--- src/rtl/serial_addsub_pkg.sv ---
// Shared types and elaboration helpers for the digit-serial adder/subtractor.
package serial_addsub_pkg;

   typedef enum logic [1:0] {
      IDLE = 2'd0,
      RUN  = 2'd1,
      DONE = 2'd2
   } state_t;

   // True when the slice width is legal for the given operand width.
   function automatic bit digit_ok(input int unsigned width, input int unsigned digit);
      if (digit < 1) return 1'b0;
      if (digit > width) return 1'b0;
      return (width % digit) == 0;
   endfunction

endpackage

--- src/rtl/serial_addsub_digit.sv ---
// Combinational DIGIT-bit ripple adder built from chained XOR/AND half-adder pairs.
module addsub_digit #(
   parameter int unsigned DIGIT = 1
) (
   input  logic [DIGIT-1:0] a_d,
   input  logic [DIGIT-1:0] b_d,
   input  logic             cin,
   output logic [DIGIT-1:0] s_d,
   output logic             cout,
   output logic             c_msb_in
);

   logic [DIGIT:0]   c;
   logic [DIGIT-1:0] p;
   logic [DIGIT-1:0] g;
   logic [DIGIT-1:0] pc;

   // Two half adders per bit; the OR of their carries forms the full-adder carry.
   always_comb begin
      c    = '0;
      p    = '0;
      g    = '0;
      pc   = '0;
      s_d  = '0;
      c[0] = cin;
      for (int i = 0; i < int'(DIGIT); i++) begin
         p[i]   = a_d[i] ^ b_d[i];
         g[i]   = a_d[i] & b_d[i];
         s_d[i] = p[i] ^ c[i];
         pc[i]  = p[i] & c[i];
         c[i+1] = g[i] | pc[i];
      end
   end

   assign cout     = c[DIGIT];
   assign c_msb_in = c[DIGIT-1];

endmodule

--- src/rtl/serial_addsub.sv ---
// Digit-serial add/subtract unit: one DIGIT-bit slice per cycle, LSB first, with
// start/busy/done handshake and one-shot loading of sum/cout/ovf on completion.
module serial_addsub
   import serial_addsub_pkg::*;
#(
   parameter int unsigned WIDTH = 8,
   parameter int unsigned DIGIT = 1
) (
   input  logic             clk,
   input  logic             rst_n,
   input  logic             start,
   input  logic             sub,
   input  logic [WIDTH-1:0] a,
   input  logic [WIDTH-1:0] b,
   output logic             busy,
   output logic             done,
   output logic [WIDTH-1:0] sum,
   output logic             cout,
   output logic             ovf
);

   localparam int unsigned DIGIT_NZ = (DIGIT == 0) ? 1 : DIGIT;
   localparam int unsigned N        = WIDTH / DIGIT_NZ;
   localparam int unsigned CNT_W    = (N < 1) ? 1 : $clog2(N + 1);

   if (!digit_ok(WIDTH, DIGIT)) begin : g_bad_digit
      $fatal(1, "serial_addsub: DIGIT must be >= 1 and divide WIDTH exactly");
   end

   state_t           state_q, state_d;
   logic [WIDTH-1:0] a_q, a_d;
   logic [WIDTH-1:0] b_q, b_d;
   logic [WIDTH-1:0] sh_q, sh_d;
   logic             carry_q, carry_d;
   logic             cmsb_q, cmsb_d;
   logic [CNT_W-1:0] cnt_q, cnt_d;
   logic [WIDTH-1:0] sum_q, sum_d;
   logic             cout_q, cout_d;
   logic             ovf_q, ovf_d;
   logic             busy_q, busy_d;
   logic             done_q, done_d;

   logic [DIGIT-1:0] slice_s;
   logic             slice_cout;
   logic             slice_cmsb;

   addsub_digit #(
      .DIGIT (DIGIT)
   ) u_digit (
      .a_d      (a_q[DIGIT-1:0]),
      .b_d      (b_q[DIGIT-1:0]),
      .cin      (carry_q),
      .s_d      (slice_s),
      .cout     (slice_cout),
      .c_msb_in (slice_cmsb)
   );

   // Next-state, datapath and output decode.
   always_comb begin
      state_d = state_q;
      a_d     = a_q;
      b_d     = b_q;
      sh_d    = sh_q;
      carry_d = carry_q;
      cmsb_d  = cmsb_q;
      cnt_d   = cnt_q;
      sum_d   = sum_q;
      cout_d  = cout_q;
      ovf_d   = ovf_q;

      unique case (state_q)
         IDLE, DONE: begin
            if (state_q == DONE) state_d = IDLE;
            if (start) begin
               state_d = RUN;
               a_d     = a;
               b_d     = b ^ {WIDTH{sub}};
               carry_d = sub;
               cmsb_d  = 1'b0;
               cnt_d   = '0;
               sh_d    = '0;
            end
         end
         RUN: begin
            if (cnt_q < CNT_W'(N)) begin
               a_d     = a_q >> DIGIT;
               b_d     = b_q >> DIGIT;
               sh_d    = (sh_q >> DIGIT) | (WIDTH'(slice_s) << (WIDTH - DIGIT));
               carry_d = slice_cout;
               cnt_d   = cnt_q + CNT_W'(1);
               if (cnt_q == CNT_W'(N - 1)) cmsb_d = slice_cmsb;
            end else begin
               // All slices done: publish results in one shot.
               state_d = DONE;
               sum_d   = sh_q;
               cout_d  = carry_q;
               ovf_d   = carry_q ^ cmsb_q;
            end
         end
         default: state_d = IDLE;
      endcase

      busy_d = (state_q == RUN) && (state_d == RUN);
      done_d = (state_d == DONE);
   end

   always_ff @(posedge clk or negedge rst_n) begin
      if (!rst_n) begin
         state_q <= IDLE;
         a_q     <= '0;
         b_q     <= '0;
         sh_q    <= '0;
         carry_q <= 1'b0;
         cmsb_q  <= 1'b0;
         cnt_q   <= '0;
         sum_q   <= '0;
         cout_q  <= 1'b0;
         ovf_q   <= 1'b0;
         busy_q  <= 1'b0;
         done_q  <= 1'b0;
      end else begin
         state_q <= state_d;
         a_q     <= a_d;
         b_q     <= b_d;
         sh_q    <= sh_d;
         carry_q <= carry_d;
         cmsb_q  <= cmsb_d;
         cnt_q   <= cnt_d;
         sum_q   <= sum_d;
         cout_q  <= cout_d;
         ovf_q   <= ovf_d;
         busy_q  <= busy_d;
         done_q  <= done_d;
      end
   end

   assign busy = busy_q;
   assign done = done_q;
   assign sum  = sum_q;
   assign cout = cout_q;
   assign ovf  = ovf_q;

endmodule

--- config.mk ---
export PLATFORM = ihp-sg13g2
export DESIGN_NAME = serial_addsub
export DESIGN_NICKNAME = d
export VERILOG_FILES = /design/src/rtl/serial_addsub_pkg.sv /design/src/rtl/serial_addsub_digit.sv /design/src/rtl/serial_addsub.sv
export SDC_FILE = /design/constraint.sdc
export NUM_CORES = 1
export LEC_CHECK = 0
export BUFFER_PORTS_ARGS = -buffer_cell sg13g2_buf_2
export CORE_UTILIZATION = 40
export DETAILED_ROUTE_END_ITERATION = 16
export MAX_ROUTING_LAYER = Metal4
export PLACE_DENSITY = 0.61
export SLEW_MARGIN = 40
export SYNTH_ARGS = -nofsm -noshare
export SYNTH_HDL_FRONTEND = slang
export SYNTH_HIERARCHICAL = 1
export SYNTH_SLANG_ARGS = --single-unit
--- constraint.sdc ---
create_clock -name clk -period 1.5 [get_ports clk]
set_clock_uncertainty 0.05 [all_clocks]
set_input_delay 0.225 -clock clk [delete_from_list [all_inputs] [get_ports clk]]
set_output_delay 0.225 -clock clk [all_outputs]
set_load 0.05 [all_outputs]
--- ihp-sg13g2_excerpts/config.mk ---
# From ihp-sg13g2/config.mk (excerpt)
# The design's config.mk overrides what is set with ?=.
export DONT_USE_CELLS += \
sg13g2_lgcp_1 \
sg13g2_sighold \
sg13g2_slgcp_1 \
sg13g2_dfrbp_2
export IO_PLACER_V ?= Metal2
export IO_PLACER_H ?= Metal3
export MIN_ROUTING_LAYER    ?= Metal2
export MAX_ROUTING_LAYER    ?= Metal5
--- ihp-sg13g2_excerpts/tech.lef ---
# From ihp-sg13g2/lef/sg13g2_tech.lef (excerpt)
LAYER Metal1
  TYPE ROUTING ;
  DIRECTION HORIZONTAL ;
  PITCH 0.42 ;
  WIDTH 0.16 ;
END Metal1
LAYER Metal2
  TYPE ROUTING ;
  DIRECTION VERTICAL ;
  PITCH 0.48 ;
  WIDTH 0.20 ;
END Metal2
LAYER Metal3
  TYPE ROUTING ;
  DIRECTION HORIZONTAL ;
  PITCH 0.42 ;
  WIDTH 0.20 ;
END Metal3
LAYER Metal4
  TYPE ROUTING ;
  DIRECTION VERTICAL ;
  PITCH 0.48 ;
  WIDTH 0.20 ;
END Metal4
LAYER Metal5
  TYPE ROUTING ;
  DIRECTION HORIZONTAL ;
  PITCH 0.42 ;
  WIDTH 0.20 ;
END Metal5
# From ihp-sg13g2/lef/sg13g2_stdcell.lef (excerpt)
SITE CoreSite
  CLASS CORE ;
  SIZE 0.48 BY 3.78 ;
END CoreSite
--- ihp-sg13g2_excerpts/setRC.tcl ---
# From ihp-sg13g2/setRC.tcl (excerpt)
# kohm/um and pF/um, for estimates until the routed wires are extracted.
set_layer_rc -layer Metal2 -resistance 2.53519E-03 -capacitance 1.69121E-04
set_layer_rc -layer Metal3 -resistance 1.54329E-03 -capacitance 1.82832E-04
set_layer_rc -layer Metal4 -resistance 6.31424E-04 -capacitance 1.66454E-04
set_layer_rc -layer Metal5 -resistance 6.84051E-04 -capacitance 8.57431E-05
set_wire_rc -signal -resistance 2.07259E-03 -capacitance 1.73072E-04
set_wire_rc -clock -resistance 2.48603E-03 -capacitance 1.44812E-04
--- ihp-sg13g2_excerpts/cells.lib ---
/* Parts of the Liberty data used for synthesis and timing (excerpt, values as in the source).
   Cells: for some kinds of gate, the type with the most instances after synthesis. It also covers
   part of the worst setup path after layout. Some of that path's arcs have their delay table, with
   only the index points near the path's slews and loads. Other cells, attributes and tables are
   omitted. */
/* ihp-sg13g2/lib/sg13g2_stdcell_typ_1p20V_25C.lib */
library (sg13g2_stdcell_typ_1p20V_25C) {
  delay_model : table_lookup;
  capacitive_load_unit (1,pf);
  leakage_power_unit : "1pW";
  time_unit : "1ns";
  voltage_unit : "1V";
  input_threshold_pct_fall : 50;
  input_threshold_pct_rise : 50;
  nom_temperature : 25;
  nom_voltage : 1.2;
  output_threshold_pct_fall : 50;
  output_threshold_pct_rise : 50;
  slew_lower_threshold_pct_fall : 20;
  slew_lower_threshold_pct_rise : 20;
  slew_upper_threshold_pct_fall : 80;
  slew_upper_threshold_pct_rise : 80;
  operating_conditions (sg13g2_stdcell_typ_1p20V_25C) {
    process : 1;
    temperature : 25;
    voltage : 1.2;
  }
  lu_table_template (TIMING_DELAY_7x7ds1) {
    variable_1 : input_net_transition;
    variable_2 : total_output_net_capacitance;
  }
  cell (sg13g2_a21oi_1) {
    area : 9.072;
    pin (Y) {
      direction : "output";
      function : "!((A1*A2)+B1)";
      max_capacitance : 0.3;
      timing () {
        related_pin : "A2";
        timing_sense : negative_unate;
        timing_type : combinational;
        cell_fall (TIMING_DELAY_7x7ds1) {
          index_1 ("0.0966, 0.174");
          index_2 ("0.001, 0.0234");
          values ( \
            "0.0725252, 0.175583", \
            "0.0914559, 0.207923" \
          );
        }
      }
    }
    pin (A1) {
      direction : "input";
      capacitance : 0.00301392;
    }
    pin (A2) {
      direction : "input";
      capacitance : 0.00304949;
    }
    pin (B1) {
      direction : "input";
      capacitance : 0.00287829;
    }
  }
  cell (sg13g2_buf_1) {
    area : 7.2576;
    pin (X) {
      direction : "output";
      function : "A";
      max_capacitance : 0.3;
      timing () {
        related_pin : "A";
        timing_sense : positive_unate;
        timing_type : combinational;
        cell_rise (TIMING_DELAY_7x7ds1) {
          index_1 ("0.0966, 0.174, 0.3294");
          index_2 ("0.001, 0.0234, 0.039");
          values ( \
            "0.0829743, 0.149228, 0.192875", \
            "0.103788, 0.170779, 0.214343", \
            "0.132908, 0.202704, 0.246186" \
          );
        }
      }
    }
    pin (A) {
      direction : "input";
      capacitance : 0.00226339;
    }
  }
  cell (sg13g2_dfrbpq_1) {
    area : 48.9888;
    cell_leakage_power : 510.516;
    pin (Q) {
      direction : "output";
      function : "IQ";
      max_capacitance : 0.3;
      timing () {
        related_pin : "CLK";
        timing_sense : non_unate;
        timing_type : rising_edge;
        cell_rise (TIMING_DELAY_7x7ds1) {
          index_1 ("0.0186, 0.0966, 0.174");
          index_2 ("0.001, 0.0234");
          values ( \
            "0.156312, 0.221556", \
            "0.193883, 0.259702", \
            "0.219552, 0.28525" \
          );
        }
      }
    }
    pin (CLK) {
      direction : "input";
      capacitance : 0.00276968;
    }
    pin (D) {
      direction : "input";
      capacitance : 0.00141962;
    }
    pin (RESET_B) {
      direction : "input";
      capacitance : 0.00508666;
    }
    ff (IQ,IQN) {
      clear : "RESET_B'";
      clocked_on : "CLK";
      next_state : "D";
    }
  }
  cell (sg13g2_mux2_1) {
    area : 18.144;
    cell_leakage_power : 246.339;
    pin (X) {
      direction : "output";
      function : "(!S*A0)+(S*A1)";
      max_capacitance : 0.3;
    }
    pin (A0) {
      direction : "input";
      capacitance : 0.00278055;
    }
    pin (A1) {
      direction : "input";
      capacitance : 0.00288461;
    }
    pin (S) {
      direction : "input";
      capacitance : 0.00505031;
    }
  }
  cell (sg13g2_nand2_1) {
    area : 7.2576;
    cell_leakage_power : 81.2456;
    pin (Y) {
      direction : "output";
      function : "!(A*B)";
      max_capacitance : 0.3;
    }
    pin (A) {
      direction : "input";
      capacitance : 0.00288593;
    }
    pin (B) {
      direction : "input";
      capacitance : 0.00297812;
    }
  }
  cell (sg13g2_nor2b_2) {
    area : 12.7008;
    pin (Y) {
      direction : "output";
      function : "!(A+!B_N)";
      max_capacitance : 0.6;
      timing () {
        related_pin : "B_N";
        timing_sense : positive_unate;
        timing_type : combinational;
        cell_rise (TIMING_DELAY_7x7ds1) {
          index_1 ("0.0186, 0.0966, 0.174");
          index_2 ("0.001, 0.0468");
          values ( \
            "0.0785573, 0.213982", \
            "0.116584, 0.252127", \
            "0.14183, 0.278166" \
          );
        }
      }
    }
    pin (A) {
      direction : "input";
      capacitance : 0.00567165;
    }
    pin (B_N) {
      direction : "input";
      capacitance : 0.00268047;
    }
  }
  cell (sg13g2_o21ai_1) {
    area : 9.072;
    cell_leakage_power : 126.64;
    pin (Y) {
      direction : "output";
      function : "!((A1+A2)*B1)";
      max_capacitance : 0.3;
      timing () {
        related_pin : "A2";
        timing_sense : negative_unate;
        timing_type : combinational;
        cell_rise (TIMING_DELAY_7x7ds1) {
          index_1 ("0.0186, 0.0966");
          index_2 ("0.001, 0.0234");
          values ( \
            "0.0584838, 0.216364", \
            "0.0878974, 0.251992" \
          );
        }
      }
    }
    pin (A1) {
      direction : "input";
      capacitance : 0.00337155;
    }
    pin (A2) {
      direction : "input";
      capacitance : 0.0033406;
    }
    pin (B1) {
      direction : "input";
      capacitance : 0.00320963;
    }
  }
}
# Cells and area after synthesis, for the excerpt's cell types
synth_cells_by_type:
  columns: ["lib_cell", "n", "area_um2"]
  rows:
  - ["dfrbpq_1", 43, 2106.5]
  - ["mux2_1", 28, 508.0]
  - ["nand2_1", 26, 188.7]
  - ["o21ai_1", 18, 163.3]
  - ["a21oi_1", 10, 90.7]
  - ["buf_1", 4, 29.0]
  - ["nor2b_2", 1, 12.7]
  - ["other types (16)", 46, 513.5]
  - ["total", 176, 3612.5]

# Cell delays on the worst setup path of the routed design
# Extracted parasitics: loads include the wires, and delays are computed at the effective capacitance, not at the whole load.
layout_launch:
  path_type: "reg-to-reg"
  launch_clk_at_ns: 0.2212
layout_arcs:
  columns: ["lib_cell", "pins", "edges", "input_wire_delay_ns", "input_slew_ns", "load_cap_pF", "arc_delay_ns"]
  rows:
  - ["dfrbpq_1", "CLK -> Q", "rise -> rise", 0.0000, 0.0442, 0.0207, 0.2261]
  - ["nor2b_2", "B_N -> Y", "rise -> rise", 0.0001, 0.0913, 0.0245, 0.1833]
  - ["buf_1", "A -> X", "rise -> rise", 0.0003, 0.1204, 0.0350, 0.1878]
  - ["buf_1", "A -> X", "rise -> rise", 0.0003, 0.1484, 0.0303, 0.1827]
  - ["a21oi_1", "A2 -> Y", "rise -> fall", 0.0002, 0.1295, 0.0041, 0.0956]
  - ["o21ai_1", "A2 -> Y", "fall -> rise", 0.0000, 0.0553, 0.0063, 0.1104]
layout_path_end:
  t_arrival_ns: 1.2081
  t_required_ns: 1.5359
  setup_slack_ns: 0.3278

==> impl_metrics.tcl <==
set metrics [dict create \
    ys_top_cells_by_area "dfrbpq_1 (58%), mux2_1 (14%), nand2_1 (5.2%)" \
    worstHoldEndpoint "a_q[7]$_DFFE_PN0P_" \
    commonest_non_fill_non_tap_cells_in_the_layout "dfrbpq_1 (43), buf_2 (35), mux2_1 (28)" \
    final_min_period_over_clock_period_pct 78.15 \
    tritoncts_clock_tree "built" \
    htreeDepth 3 \
    detailedPlacementHpwl_mm 4.401 \
    drt-total-wl_mm 5.747 \
    antenna_cells 0 \
    yosysTopAreaCellShare_pct 58.31 \
    worst_hold_startpoint "a[7]" \
    gp_congestion 0.5812 \
    grt.overflow.total 0 \
    routed_wire_length_per_instance_um 25.21 \
    final-setup-viol-count 0 \
    power-per-cell-area_mw_per_mm2 1072 \
    grt_antenna_before_repair 0 \
    initial_core_util_pct 42.11 \
    initialDrtViolationCount 74 \
    required_ns 1.54 \
    rows 24 \
    vias 1341 \
    max_freq_mhz 853.1 \
    postRouteAntennaNets 0 \
    fin_crit_ns 1.172 \
    grt_max_degree 9 \
    port_buffers 31 \
    cts_post_setup_buffers_inserted 0 \
    max-slew-margin-rel_pct 91.10 \
    clock-sinks 43 \
    synthesis.area_per_instance_um2 20.53 \
    rsz0062_at_grt "false" \
    synth.yosys.seq_area_share_pct 58.31 \
    postCtsResizedCells 0 \
    synth_top_area_cell "dfrbpq_1" \
    r2r.worst_path.cells 5 \
    design.final.nets 245 \
    num_io_pins 32 \
    die_width_um 130.0 \
    cts_inserted_buffers 9 \
    maxCapViolations 0 \
    cts.path.max_buffers 2 \
    finalSetupTns_ns 0 \
    grt.total_usage_pct 6.873 \
    timing_hold_violations_final 0 \
    core_area_mm2 0.008578 \
    critPathCaptureType "register" \
    number_of_design_rule_violations_left_after_detail_routing 0 \
    worst_ep_arrival_time_ns 1.21 \
    outcome "completed" \
    finalWorstSetupSlack_ns 0.3278 \
    grt_first_pass_wirelength_mm 9.273 \
    final_layout_size_suffix_gt1_share_pct 22.37 \
    firstDrtPassIters 4 \
    synth.ff_latch_count 43 \
    tightest_slew_ns 0.2231 \
    p_leak_nw 303.1 \
    worst_reg2reg_endpoint "b_q[2]$_DFFE_PN0P_" \
    library_cells_used_by_synthesis 23 \
    critPathMaxFanout 8 \
    avgViaCountPerCell 5.882 \
    synthToLayoutAreaGrowth_pct 12.71 \
    critical_path.reg2reg.startpoint "state_q[0]$_DFF_PN0_" \
    placedInstanceArea_mm2 0.003914 \
    post_synth_instance_area_mm2 0.003612 \
    timing_max_transition_violations_final 0 \
    report.power.total_w 0.004363 \
    clk_transition_reported_paths_ns 0.05 \
    num_tap_cells 0 \
    peakVddDrop_uv 6667 \
    place_ws_ns 0.3441 \
    layout_commonest_cell "dfrbpq_1" \
    synthCells 176 \
    ctsRootBufferMaster "buf_4" \
    startpoint_class "register" \
    finish.instance_area_mm2 0.004072 \
    postSynthNetCount 196 \
    number_of_buffers_added_to_fix_hold_violations_after_cts 0 \
    grt_pass1_vias 1479 \
    die_area_mm2 0.01691 \
    drv_fanout 0 \
    path_class "register to register" \
    timing.hold.worst_path_depth 3 \
    yosys_warn_count 4 \
    insertion_delay_ns 0.22 \
    chipHeight_um 130.0 \
    timing.hold.worst.class "input pin to register" \
    setup.reg_to_reg.worst_slack_ns 0.33 \
]
==> state kept, by name, summed over array words and instances, names as in the netlist, 4 cells and up <==
signal  flops
a_q         8
b_q         8
sh_q        8
sum         8
cnt_q       4
==> where the power goes <==
| part | total (W) | internal [W] | switching, W |
|---|---|---|---|
| sequential | 0.00243 | 0.00224 | 0.000192 |
| clock | 0.000489 | 0.000231 | 0.000258 |
| combinational | 0.00145 | 0.000660 | 0.000786 |
| total | 0.00436 | 0.00313 | 0.00124 |
==> layer usage <==
layer	vias to the layer above	track usage, %	wire length (µm)
Metal2	600	13.16	3223
Metal1	726	-	-
Metal3	15	7.309	2445
Metal5	-	-	0
Metal4	0	0	78
==> worst max-delay path, stage by stage, from the launching register on <==
cell and delay (ns):
dfrbpq_1 0.23, nor2b_2 0.18, buf_1 0.19, buf_1 0.18, a21oi_1 0.10, o21ai_1 0.11
==> layout make-up <==
| class | instances | area, µm² |
|---|---|---|
| clock buffer | 9 | 130.6 |
| fill | 504 | 4507 |
| sequential | 43 | 2107 |
| timing repair buffer | 48 | 419.1 |
| inverter | 4 | 34.47 |
| multi-input combinational | 119 | 1354 |
| clock inverter | 5 | 27.22 |
==> stage by stage <==
stage / utilization (%) / cells / hold WS (ns)
4_1_cts: 47.46 / 228 / 0.1270
2_1_floorplan: - / 176 / 0.2079
3_3_place_gp: 45.62 / 214 / 0.2247
3_5_place_dp: 45.62 / 214 / 0.2291
6_report: 47.46 / 228 / 0.1275
5_1_grt: 47.46 / 228 / 0.1196
==> Yosys cell counts <==
library cell,count
a21o_1,1
nand2b_1,2
and3_1,1
buf_4,1
inv_1,3
xnor2_1,12
a21oi_2,1
nor2_2,1
buf_8,2
buf_2,3
buf_1,4
nor2_1,11
and2_1,2
mux2_1,28
nand2_1,26
o21ai_1,18
nand3_1,1
a21oi_1,10
nand2_2,2
inv_8,1
dfrbpq_1,43
nor2b_1,2
nor2b_2,1
==> logic make-up after synthesis <==
family,synth area share (%)
AOI/OAI and AO/OA,7.785
xor gates and xnor gates,4.822
buffers and inverters,4.219
DFF,58.31
muxes,14.06
and+or+nand+nor,10.80
==> worst max path at each step <==
stage / to / start / cells past startpoint / slack, ns
final: b_q[2]$_DFFE_PN0P_ / state_q[0]$_DFF_PN0_ / 5 / 0.33
after detailed placement: b_q[6]$_DFFE_PN0P_ / state_q[0]$_DFF_PN0_ / 6 / 0.34
after floorplan: b_q[7]$_DFFE_PN0P_ / done$_DFF_PN0_ / 6 / 0.40
after CTS: a_q[3]$_DFFE_PN0P_ / state_q[0]$_DFF_PN0_ / 5 / 0.32
after global routing: b_q[6]$_DFFE_PN0P_ / state_q[0]$_DFF_PN0_ / 6 / 0.22
after global placement: b_q[4]$_DFFE_PN0P_ / start / 6 / 0.39
Note: power is estimated with default switching activity, not from simulation.
